==> config.mk <==
export PLATFORM = ihp-sg13g2
export DESIGN_NAME = add4_share_sched
export DESIGN_NICKNAME = d
export VERILOG_FILES = /design/src/rtl/add4_share_sched.sv
export SDC_FILE = /design/constraint.sdc
export NUM_CORES = 1
export LEC_CHECK = 0
export BUFFER_PORTS_ARGS = -buffer_cell sg13g2_buf_2
export CAP_MARGIN = 15
export CORE_MARGIN = 17
export CORE_UTILIZATION = 25
export CTS_BUF_LIST = sg13g2_buf_16
export DETAILED_ROUTE_END_ITERATION = 7
export GPL_ROUTABILITY_DRIVEN = 0
export PLACE_DENSITY = 0.48
export SLEW_MARGIN = 20
export SYNTH_ARGS = -nofsm -noshare
export SYNTH_HDL_FRONTEND = slang
export SYNTH_SLANG_ARGS = --single-unit
==> constraint.sdc <==
create_clock -name clk -period 3.5 [get_ports clk]
set_clock_uncertainty 0.2 [all_clocks]
set_input_delay 1.05 -clock clk [delete_from_list [all_inputs] [get_ports clk]]
set_output_delay 1.05 -clock clk [all_outputs]
set_load 0.01 [all_outputs]
==> src/rtl/add4_share_sched.sv <==
// rtl/add4_share_sched.sv - two-requester round-robin sequencer around one shared adder
module add4_share_sched #(
  parameter int WIDTH = 4
) (
  input  logic             clk,
  input  logic             rst,
  input  logic             req0_valid,
  input  logic [WIDTH-1:0] req0_a,
  input  logic [WIDTH-1:0] req0_b,
  output logic             req0_ready,
  input  logic             req1_valid,
  input  logic [WIDTH-1:0] req1_a,
  input  logic [WIDTH-1:0] req1_b,
  output logic             req1_ready,
  output logic             rsp_valid,
  output logic             rsp_id,
  output logic [WIDTH-1:0] rsp_sum,
  output logic             rsp_carry,
  output logic             rsp_ovf,
  input  logic             rsp_ready,
  output logic             busy,
  output logic [7:0]       op_count
);

  typedef enum logic [1:0] {
    S_IDLE = 2'd0,
    S_CALC = 2'd1,
    S_RESP = 2'd2
  } state_t;

  state_t           r_state;
  state_t           w_next;
  logic             w_gnt0;
  logic             w_gnt1;
  logic             r_last_gnt;
  logic             r_id;
  logic [WIDTH-1:0] r_a;
  logic [WIDTH-1:0] r_b;
  logic [WIDTH:0]   w_full;
  logic             w_ovf;
  logic             r_rsp_id;
  logic [WIDTH-1:0] r_rsp_sum;
  logic             r_rsp_carry;
  logic             r_rsp_ovf;
  logic [7:0]       r_op_count;

  // The only driver of the shared adder: operands come from the latched request.
  assign w_full = {1'b0, r_a} + {1'b0, r_b};
  assign w_ovf  = (r_a[WIDTH-1] == r_b[WIDTH-1]) & (w_full[WIDTH-1] != r_a[WIDTH-1]);

  // State register.
  always_ff @(posedge clk or posedge rst) begin
    if (rst) begin
      r_state <= S_IDLE;
    end else begin
      r_state <= w_next;
    end
  end

  // Next state and round-robin grant; grants are gated by rst so they drop immediately on reset.
  always_comb begin
    w_next = r_state;
    w_gnt0 = 1'b0;
    w_gnt1 = 1'b0;
    case (r_state)
      S_IDLE: begin
        if (!rst) begin
          w_gnt0 = req0_valid & (~req1_valid | r_last_gnt);
          w_gnt1 = req1_valid & (~req0_valid | ~r_last_gnt);
        end
        if (w_gnt0 | w_gnt1) begin
          w_next = S_CALC;
        end
      end
      S_CALC: w_next = S_RESP;
      S_RESP: begin
        if (rsp_ready) begin
          w_next = S_IDLE;
        end
      end
      default: w_next = S_IDLE;
    endcase
  end

  // Operand capture on accept; last_gnt starts at 1 so requester 0 wins the first tie.
  always_ff @(posedge clk or posedge rst) begin
    if (rst) begin
      r_a        <= '0;
      r_b        <= '0;
      r_id       <= 1'b0;
      r_last_gnt <= 1'b1;
    end else if (w_gnt0 | w_gnt1) begin
      r_a        <= w_gnt1 ? req1_a : req0_a;
      r_b        <= w_gnt1 ? req1_b : req0_b;
      r_id       <= w_gnt1;
      r_last_gnt <= w_gnt1;
    end
  end

  // Result registers load only in CALC, so they hold steady through RESP backpressure.
  always_ff @(posedge clk or posedge rst) begin
    if (rst) begin
      r_rsp_id    <= 1'b0;
      r_rsp_sum   <= '0;
      r_rsp_carry <= 1'b0;
      r_rsp_ovf   <= 1'b0;
    end else if (r_state == S_CALC) begin
      r_rsp_id    <= r_id;
      r_rsp_sum   <= w_full[WIDTH-1:0];
      r_rsp_carry <= w_full[WIDTH];
      r_rsp_ovf   <= w_ovf;
    end
  end

  // Completed-response counter, wraps naturally at 8 bits.
  always_ff @(posedge clk or posedge rst) begin
    if (rst) begin
      r_op_count <= 8'd0;
    end else if ((r_state == S_RESP) && rsp_ready) begin
      r_op_count <= r_op_count + 8'd1;
    end
  end

  assign req0_ready = w_gnt0;
  assign req1_ready = w_gnt1;
  assign rsp_valid  = (r_state == S_RESP);
  assign busy       = (r_state != S_IDLE);
  assign rsp_id     = r_rsp_id;
  assign rsp_sum    = r_rsp_sum;
  assign rsp_carry  = r_rsp_carry;
  assign rsp_ovf    = r_rsp_ovf;
  assign op_count   = r_op_count;

endmodule

* After elaboration in Yosys (flattened, before gate mapping)
Index checks and enable logic that the tools add are counted.
** Storage, ports and cells
- Register bits after elaboration :: 27
- Input bits :: 21
- Output and inout bits :: 19
- Logic and storage cells :: 43
** Operators by class
- Add/subtract/negate cells :: 2
- Equal/unequal tests :: 6
- Muxes and demuxes :: 11
- Bitwise operators :: 10
- Reductions and logical operators :: 4
** Operators with widths (count)
- adder 8 x 1 -> 8 bit, second input constant :: 1
- two-way mux 4 bit :: 2
- two-way mux 1 bit :: 6
- case mux 2 bit (3 select lines) :: 1
- adder 4 x 4 -> 5 bit :: 1
- two-way mux 2 bit :: 2
- OR 1 bit :: 4
- bitwise AND 1 bit :: 3
- inverter 1 bit :: 3
- equality test 2 x 1 -> 1 bit, second input constant :: 1
- equality test 2 bit, second input constant :: 1
- logical NOT 2 bit :: 1
- inequality test 2 x 1 -> 1 bit, second input constant :: 1
- inequality test 2 bit, second input constant :: 1
- AND reduction 2 bit :: 1
- nonzero test 2 bit :: 1
- equality test 1 bit :: 1
- logical AND 1 bit :: 1
- inequality test 1 bit :: 1

* Depth between registers and ports, before layout
Gate-level depths: netlist of run 1.
- Depth in word-level cells :: 8
- Mapped depth :: 5
- Depth with buffers taken out :: 5

* Worst setup path before layout of run 1
OpenSTA, ideal clock, no wires.
- Path type :: input -> output
- Start point :: input port rst
- End point :: output port req1_ready
- Arrival :: 1439 ps
- Required time :: 2250 ps
- Slack :: 811 ps
- Cell stages on the path :: 3
- Buffers on the path :: 0
- Cell sequence :: nor3_2 > nand3_1 > inv_4
** On the way
- Cells in the longest elaborated chain, start to end :: 3
** RTL lines
- start, declared :: RTL line 6 : input logic rst,
- two-way mux 1 bit :: RTL line 67 : if (!rst) begin
- two-way mux 1 bit (2 in a row) :: RTL line 65 : case (r_state)
- end, declared :: RTL line 14 : output logic req1_ready,
No other way between the ends. The select of a mux whose other input is x is not followed.

* Worst setup path in the final report of run 1
- Start point :: input port rst
- End point :: output port req0_ready
** On the way
- Cells in the longest elaborated chain, start to end :: 3
** RTL lines
- two-way mux 1 bit :: RTL line 67
- two-way mux 1 bit (2 in a row) :: RTL line 65
- end, declared :: RTL line 10 : output logic req0_ready,
No other way between the ends. The select of a mux whose other input is x is not followed.

==> results of run 1 <==
-- logic make-up (layout without fill, tap and decap cells) --
kind of cell,count (synthesis),after routing,synth area share [%]
AOI/OAI and AO/OA,20,20,8.75
DFF,27,27,57.0
muxes,13,13,10.2
xor gates and xnor gates,15,15,9.38
buffers and inverters,10,59,2.66
and+or+nand+nor,31,31,12.0
-- flip-flops by register name, summed over array words and instances (netlist names) --
| register | cells |
|---|---|
| rsp_ovf | 1 |
| r_last_gnt | 1 |
| r_id | 1 |
| rsp_carry | 1 |
| r_state | 2 |
| r_a | 4 |
| rsp_sum | 4 |
| rsp_id | 1 |
| r_b | 4 |
| op_count | 8 |
-- worst max-delay path, delay by kind of cell --
family | cells | cell delay, ns
buffers and inverters | 3 | 0.32
and+or+nand+nor | 2 | 0.29
-- metrics by stage --
stage	util, %	setup slack, ns	std cells	instance area (um2)
floorplan	-	0.811	116	2320
global placement	31.1	0.637	159	2710
detailed placement	31.1	0.583	159	2710
CTS	33.7	0.576	165	2940
global route	33.7	0.506	165	2940
finish	33.7	0.587	165	2940
-- synth_stat cells, drive strengths merged (2+ instances only) --
master,n,area share [%]
a22oi,3,1.4
nor2,3,0.94
nor2b,2,0.78
nand2,11,3.6
o21ai,10,3.9
a21oi,3,1.2
a21o,3,1.6
dfrbpq,27,57
xnor2,11,6.9
nand3,4,1.6
nor3,4,1.9
nand4,2,0.94
nand2b,2,0.78
mux2,13,10
xor2,4,2.5
inv,9,2.3
-- path summary, 6_finish.rpt --
path,start,to,slack (ns),cells past startpoint
min reg2reg,rsp_carry$_DFFE_PP0P_,rsp_carry$_DFFE_PP0P_,0.08,2
min,rsp_carry$_DFFE_PP0P_,rsp_carry$_DFFE_PP0P_,0.08,2
max,rst,req0_ready,0.59,5
max reg2reg,r_state[1]$_DFFE_PP0P_,r_b[1]$_DFFE_PP0P_,1.99,6
min in group asynchronous,rst,r_state[1]$_DFFE_PP0P_,1.09,2
max in group asynchronous,rst,r_a[0]$_DFFE_PP0P_,1.53,4
-- power by group --
part | internal (uW) | switching (uW)
logic | 172 | 147
registers | 595 | 75.5
clock network | 209 | 83.5
total | 976 | 306
-- per-layer routing --
layer   share of wire (%)  wire length [um]
Metal5                  0                 0
Metal2                 49              2120
Metal3                 50              2120
Metal4               0.93                40
-- cell type report --
class | instances | area (um2) | area share [%]
Timing Repair Buffer | 44 | 390 | 13.3
Clock buffer | 5 | 227 | 7.72
Sequential cell | 27 | 1320 | 45.0
Multi-Input combinational cell | 79 | 938 | 31.9
Inverter | 9 | 54.4 | 1.85
Clock inverter | 1 | 5.44 | 0.185
==> impl_metrics.csv, run 1 <==
group,metric,value,unit
floorplan,placementRows,24,
timing,post-route-period-util,83.2,%
synth,synth_area,2320,um2
synth,ys.flop_type,"dfrbpq_1",
timing,setup_viol,0,
final_layout,nFillCells,564,
drt,vias,956,
drt,final_antenna_net_count,0,
cts,postCtsHoldBufs,0,
cts,post_cts_resized,0,
cts,cts_root_buffer,"buf_16",
timing,drv_slew,0,
cts,clk_pin_slew,0.02,ns
drt,routed_wl,4.28,mm
floorplan,die_w,130,um
worst_setup_path,cp.required,2.25,ns
timing,rsz0062_at_grt,"no",
floorplan,die_y,130,um
final_layout,finalNetCount,187,
worst_hold_path,min-delay-path-class,"reg -> reg",
pwr,p_total,1280,uW
floorplan,initial_core_util,26.7,%
synth,synthDistinctLibCells,25,
final_layout,drive_gt1_share,29.7,%
global_route,grt_pass1_wl,6.90,mm
floorplan,core-area,8710,um2
floorplan,dieArea,17000,um2
synth,ys_warn_count,1,
synth,synth_cells,116,
worst_setup_path,path_class,"in -> out",
place,hpwl,3.49,mm
timing,maxSlewHeadroom,89.8,%
synth,yosysSeqAreaShare,57.0,%
pwr,power_density,436,nW/um2
pwr,power.leakage,0.379,uW
worst_setup_path,slowest_stage,"nand3_1",
worst_setup_path,crit_path_frequent_cell,"buf_2",
drt,dr.pass1.iters,4,
timing,max_freq,0.343,GHz
global_route,grtUsagemetal3,6.26,%
synth,syn-num-nets,137,
synth,avgSynthCellArea,20.0,um2
cts,clk_latency,0.13,ns
drt,viasPerCell,5.79,
final_layout,final_common_cell,"buf_2",
global_route,antenna_found_initial,0,
global_route,metal2_usage,8.88,%
global_route,grt_pass1_vias,1045,
worst_setup_path,cp-start-kind,"input pin",
worst_setup_path,cp-end-kind,"output port",
drt,drc_errors,0,
synth,ys_seq_elements,27,
timing,finalSetupTns,0,ns
worst_setup_path,cp_slowest_stage_delay,0.18,ns
worst_setup_path,path_max_fanout,5,
global_route,grt.busiest_layer,"Metal2",
floorplan,io-pin-count,40,
timing,tightest_slew,0.255,ns
final_layout,n_antenna_cell,0,
cts,cts_setup_buffers,0,
floorplan,num_tap_cells,0,
cts,cts.sinks,27,
worst_setup_path,critPathArrivalTime,1.66,ns
final_layout,area_delta_synth_final,26.5,%
pwr,max-vdd-ir-drop,7.01,mV
timing,hold_slack,0.0811,ns
final_layout,mostFrequentLayoutCells,"39 x buf_2, 27 x dfrbpq_1, 12 x mux2_1",
global_route,grt_use_total,3.71,%
global_route,grt_max_degree,9,
global_route,use_metal4,0,%
worst_setup_path,crit_chain,"buf_2 -> nor3_2 -> nand3_1 -> inv_1 -> buf_2",
timing,finalHoldViolCount,0,
timing,drv_fanout,0,
global_route,grt_overflow,0,
timing,final.min_clock_period,2.91,ns
flow_run,max-cap-violations,0,
place,portBuffers,39,
run_status,status,"completed",
drt,drt_iter0_drc,39,
drt,routedWlPerCell,25.9,um
cts,cts_inserted_buffers,5,
cts,htreeDepth,2,
cts,cts_tree,"done",
cts,clockBufferDepth,2,
Power figures use the tool's default switching activity.
==> run 2, diff against run 1 <==
--- a/config.mk
+++ b/config.mk
@@ -12,7 +12,7 @@
 export CTS_BUF_LIST = sg13g2_buf_16
 export DETAILED_ROUTE_END_ITERATION = 7
 export GPL_ROUTABILITY_DRIVEN = 0
-export PLACE_DENSITY = 0.48
+export PLACE_DENSITY = 0.5
 export SLEW_MARGIN = 20
 export SYNTH_ARGS = -nofsm -noshare
 export SYNTH_HDL_FRONTEND = slang
==> constraint.sdc (replaced) <==
create_clock -name clk -period 2.6 [get_ports clk]
set_clock_uncertainty 0.2 [all_clocks]
set_input_delay 0.78 -clock clk [delete_from_list [all_inputs] [get_ports clk]]
set_output_delay 0.78 -clock clk [all_outputs]
set_load 0.01 [all_outputs]
==> run 2 against run 1 <==
Sequential cell count stayed put. Sequential share of layout area hardly changed. Sequential power grew 34%.
==> impl_metrics.csv, run 2 (synthesis gave the netlist of run 1 again) <==
group,metric,value,unit
drt,vias,940,
cts,cts_tree,"done",
pwr,power_frac_comb,24.6,%
final_layout,largest_reg_flops,8,
worst_setup_path,crit_chain,"buf_2 -> nor3_2 -> nand3_1 -> inv_1 -> buf_2",
floorplan,die_w,130,um
pwr,clkPwrFrac,23.0,%
flow_run,max-cap-violations,0,
cts,cts_setup_buffers,0,
worst_setup_path,reg2reg_depth,6,
pwr,swShare,23.5,%
floorplan,num_tap_cells,0,
floorplan,core-area,8710,um2
drt,dr.pass1.iters,4,
worst_setup_path,worstReg2RegStart,"r_state[1]$_DFFE_PP0P_",
floorplan,placementRows,24,
timing,drv_slew,0,
cts,htreeDepth,2,
timing,rsz0062_at_grt,"no",
cts,cts_root_buffer,"buf_16",
place,portBuffers,39,
timing,finalHoldViolCount,0,
worst_setup_path,cp.required,1.62,ns
cts,clk_latency,0.13,ns
floorplan,dieArea,17000,um2
global_route,antenna_found_initial,0,
worst_setup_path,crit_path_start,"rst",
worst_setup_path,crit_path_frequent_cell,"buf_2",
global_route,grt_max_degree,9,
worst_setup_path,cp_slowest_stage_delay,0.18,ns
pwr,p_int,1310,uW
timing,max_freq,0.422,GHz
cts,post_cts_resized,0,
pwr,p_total,1720,uW
final_layout,area_delta_synth_final,26.6,%
floorplan,initial_core_util,26.7,%
worst_setup_path,path_max_fanout,5,
floorplan,io-pin-count,40,
global_route,grt_pass1_wl,6.78,mm
timing,final.min_clock_period,2.37,ns
cts,clk_pin_slew,0.02,ns
pwr,max-vdd-ir-drop,8.68,mV
global_route,grt_pass1_vias,1046,
worst_hold_path,min-delay-path-class,"reg -> reg",
worst_hold_path,hp-start,"rsp_sum[3]$_DFFE_PP0P_",
pwr,power.leakage,0.380,uW
global_route,grt_overflow,0,
pwr,power.switching,403,uW
place,hpwl,3.47,mm
worst_setup_path,critPathArrivalTime,1.39,ns
worst_hold_path,whs_path_depth,2,
cts,cts.sinks,27,
timing,maxSlewHeadroom,90.0,%
drt,routed_wl,4.24,mm
pwr,power_density,584,nW/um2
cts,clockBufferDepth,2,
timing,tightest_slew,0.252,ns
final_layout,final_common_cell,"buf_2",
global_route,grt_use_total,3.63,%
drt,routedWlPerCell,25.7,um
drt,final_antenna_net_count,0,
run_status,status,"completed",
drt,drc_errors,0,
final_layout,drive_gt1_share,30.3,%
worst_setup_path,cp-start-kind,"input pin",
timing,post-route-period-util,91.1,%
drt,drt_iter0_drc,28,
worst_setup_path,slowest_stage,"nand3_1",
drt,viasPerCell,5.70,
final_layout,finalNetCount,187,
final_layout,n_antenna_cell,0,
final_layout,mostFrequentLayoutCells,"40 x buf_2, 27 x dfrbpq_1, 12 x mux2_1",
timing,drv_fanout,0,
pwr,p_seq_share,52.4,%
worst_setup_path,cp-end-kind,"output port",
worst_setup_path,path_class,"in -> out",
timing,setup_viol,0,
floorplan,die_y,130,um
cts,postCtsHoldBufs,0,
cts,cts_inserted_buffers,5,
timing,finalSetupTns,0,ns
[run 2: metrics by stage]
stage / hold WS, ns / setup slack (ns) / instance area [um2] / instances / util (%)
6_report: 0.0771 / 0.231 / 2940 / 165 / 33.8
5_1_grt: 0.0898 / 0.171 / 2940 / 165 / 33.8
4_1_cts: 0.0843 / 0.229 / 2940 / 165 / 33.8
3_5_place_dp: 0.0772 / 0.235 / 2710 / 159 / 31.1
3_3_place_gp: 0.0707 / 0.284 / 2710 / 159 / 31.1
2_1_floorplan: 0.0856 / 0.451 / 2320 / 116 / -
[run 2: critical path, delay by kind of cell]
kind / cells / cell delay [ns]
buffers and inverters: 3 / 0.33
AND/OR/NAND/NOR: 2 / 0.28
[run 2: area by class of cell]
class / instances / area, um2
clock buffers: 5 / 227
clock inverters: 1 / 5.44
fillers: 567 / 5770
inverters: 9 / 54.4
multi-input cells: 79 / 938
flip-flops and latches: 27 / 1320
repair buffers: 44 / 392
[run 2: power by group through the flow]
| stage | logic, uW | registers, uW | clock network, uW |
|---|---|---|---|
| finish | 422 | 900 | 395 |
| detailed placement | 433 | 910 | 0 |
| floorplan | 283 | 899 | 0 |
| global route | 481 | 923 | 420 |
| global placement | 424 | 906 | 0 |
| CTS | 434 | 906 | 404 |
[run 2: metal layers]
layer   vias to the layer above  wire [um]  global-route usage [%]
Metal4                        0         24                       0
Metal2                      414       2040                    8.36
Metal1                      520          -                       -
Metal3                        6       2180                    6.38
Metal5                        -          0                       0
[run 2: worst paths after layout]
kind,endpoint,slack (ns)
setup / recovery,req0_ready,0.23
hold / removal,rsp_sum[3]$_DFFE_PP0P_,0.08
setup reg to reg,r_a[2]$_DFFE_PP0P_,1.10
hold reg to reg,rsp_sum[3]$_DFFE_PP0P_,0.08
max in group asynchronous,op_count[6]$_DFFE_PP0P_,0.95
min in group asynchronous,r_last_gnt$_DFFE_PP1P_,0.79
==> run 3, diff against run 2 <==
--- a/config.mk
+++ b/config.mk
@@ -12,6 +12,7 @@
 export CTS_BUF_LIST = sg13g2_buf_16
 export DETAILED_ROUTE_END_ITERATION = 7
 export GPL_ROUTABILITY_DRIVEN = 0
+export MAX_ROUTING_LAYER = Metal4
 export PLACE_DENSITY = 0.5
 export SLEW_MARGIN = 20
 export SYNTH_ARGS = -nofsm -noshare
==> run 3 against run 2 <==
Sequential share of layout area unchanged. Global-route usage increased by 1.4 points. Worst hold slack about the same. Critical endpoint unchanged. Largest power group unchanged. Highest routed layer unchanged.
==> impl_metrics.csv, run 3 (synthesis gave the netlist of run 1 again) <==
group,metric,value,unit
run_status,status,"completed",
floorplan,initial_core_util,26.7,%
drt,vias,934,
cts,cts_setup_buffers,0,
global_route,grt_use_total,5.05,%
floorplan,io-pin-count,40,
cts,clockBufferDepth,2,
timing,tightest_slew,0.253,ns
final_layout,final_common_cell,"buf_2",
timing,max_freq,0.422,GHz
floorplan,core-area,8710,um2
worst_setup_path,critPathArrivalTime,1.39,ns
cts,clk_pin_slew,0.02,ns
cts,htreeDepth,2,
cts,clk_latency,0.13,ns
drt,dr.pass1.iters,3,
cts,postCtsHoldBufs,0,
drt,routed_wl,4.25,mm
drt,drt_iter0_drc,22,
final_layout,mostFrequentLayoutCells,"40 x buf_2, 27 x dfrbpq_1, 12 x mux2_1",
final_layout,finalNetCount,187,
cts,cts_root_buffer,"buf_16",
flow_run,max-cap-violations,0,
timing,finalHoldViolCount,0,
timing,final.min_clock_period,2.37,ns
floorplan,num_tap_cells,0,
final_layout,area_delta_synth_final,26.6,%
worst_setup_path,cp-end-kind,"output port",
floorplan,dieArea,17000,um2
final_layout,nFillCells,567,
timing,rsz0062_at_grt,"no",
cts,post_cts_resized,0,
floorplan,die_y,130,um
timing,setup_viol,0,
floorplan,die_w,130,um
place,portBuffers,39,
worst_setup_path,path_class,"in -> out",
worst_setup_path,cp.required,1.62,ns
pwr,max-vdd-ir-drop,8.73,mV
timing,drv_fanout,0,
timing,maxSlewHeadroom,89.9,%
drt,routedWlPerCell,25.8,um
worst_setup_path,cp-start-kind,"input pin",
floorplan,placementRows,24,
global_route,antenna_found_initial,0,
pwr,p_total,1720,uW
global_route,grt_max_degree,9,
final_layout,final_cell_area,2940,um2
final_layout,largest_reg_flops,8,
worst_setup_path,path_max_fanout,5,
drt,final_antenna_net_count,0,
global_route,grt_pass1_wl,6.78,mm
worst_hold_path,min-delay-path-class,"reg -> reg",
pwr,power.leakage,0.380,uW
cts,cts.sinks,27,
global_route,grt_pass1_vias,1063,
drt,drc_errors,0,
timing,post-route-period-util,91.1,%
drt,viasPerCell,5.66,
timing,setup_ws,0.231,ns
timing,finalSetupTns,0,ns
final_layout,drive_gt1_share,30.3,%
cts,cts_tree,"done",
timing,drv_slew,0,
pwr,power_density,584,nW/um2
place,dpl-instance-area,2710,um2
global_route,grt_overflow,0,
place,pre_cts_slack,0.235,ns
final_layout,n_antenna_cell,0,
cts,cts_inserted_buffers,5,
place,hpwl,3.47,mm
run 3: per-stage QoR:
stage	utilization [%]	std cells	hold slack (ns)
after detailed placement	31.1	159	0.0772
after floorplan	-	116	0.0856
after global routing	33.8	165	0.0898
final	33.8	165	0.0772
after global placement	31.1	159	0.0707
after CTS	33.8	165	0.0843
run 3: power by group:
part	total (uW)	switching, uW	internal (uW)
Combinational	422	191	231
Sequential	900	99.1	801
Clock	396	114	281
Total	1720	404	1310
run 3: final cells by class:
cell class	count	area, um2	area share [%]
multi-input combinational	79	938	31.9
clock inverter	1	5.44	0.185
timing repair buffer	44	392	13.3
inverter	9	54.4	1.85
clock buffer	5	227	7.72
sequential	27	1320	45.0
run 3: per-layer routing:
metal | vias up | global-route usage, % | routed length [um]
Metal1 | 519 | - | -
Metal4 | 0 | 0 | 18
Metal2 | 411 | 8.28 | 2070
Metal3 | 4 | 6.40 | 2160
Metal5 | - | - | 0
run 3: critical path, cell delays in order:
cell and delay (ns):
buf_2 0.06, nor3_2 0.10, nand3_1 0.18, inv_1 0.14, buf_2 0.12
run 3: worst paths after layout:
check | from | endpoint | slack, ns | depth (start not counted)
min in group asynchronous | rst | r_last_gnt$_DFFE_PP1P_ | 0.79 | 2
worst max register to register | r_state[1]$_DFFE_PP0P_ | r_a[2]$_DFFE_PP0P_ | 1.10 | 6
worst max-delay path | rst | req0_ready | 0.23 | 5
max in group asynchronous | rst | op_count[6]$_DFFE_PP0P_ | 0.96 | 4
worst min-delay path | rsp_sum[3]$_DFFE_PP0P_ | rsp_sum[3]$_DFFE_PP0P_ | 0.08 | 2
worst min register to register | rsp_sum[3]$_DFFE_PP0P_ | rsp_sum[3]$_DFFE_PP0P_ | 0.08 | 2
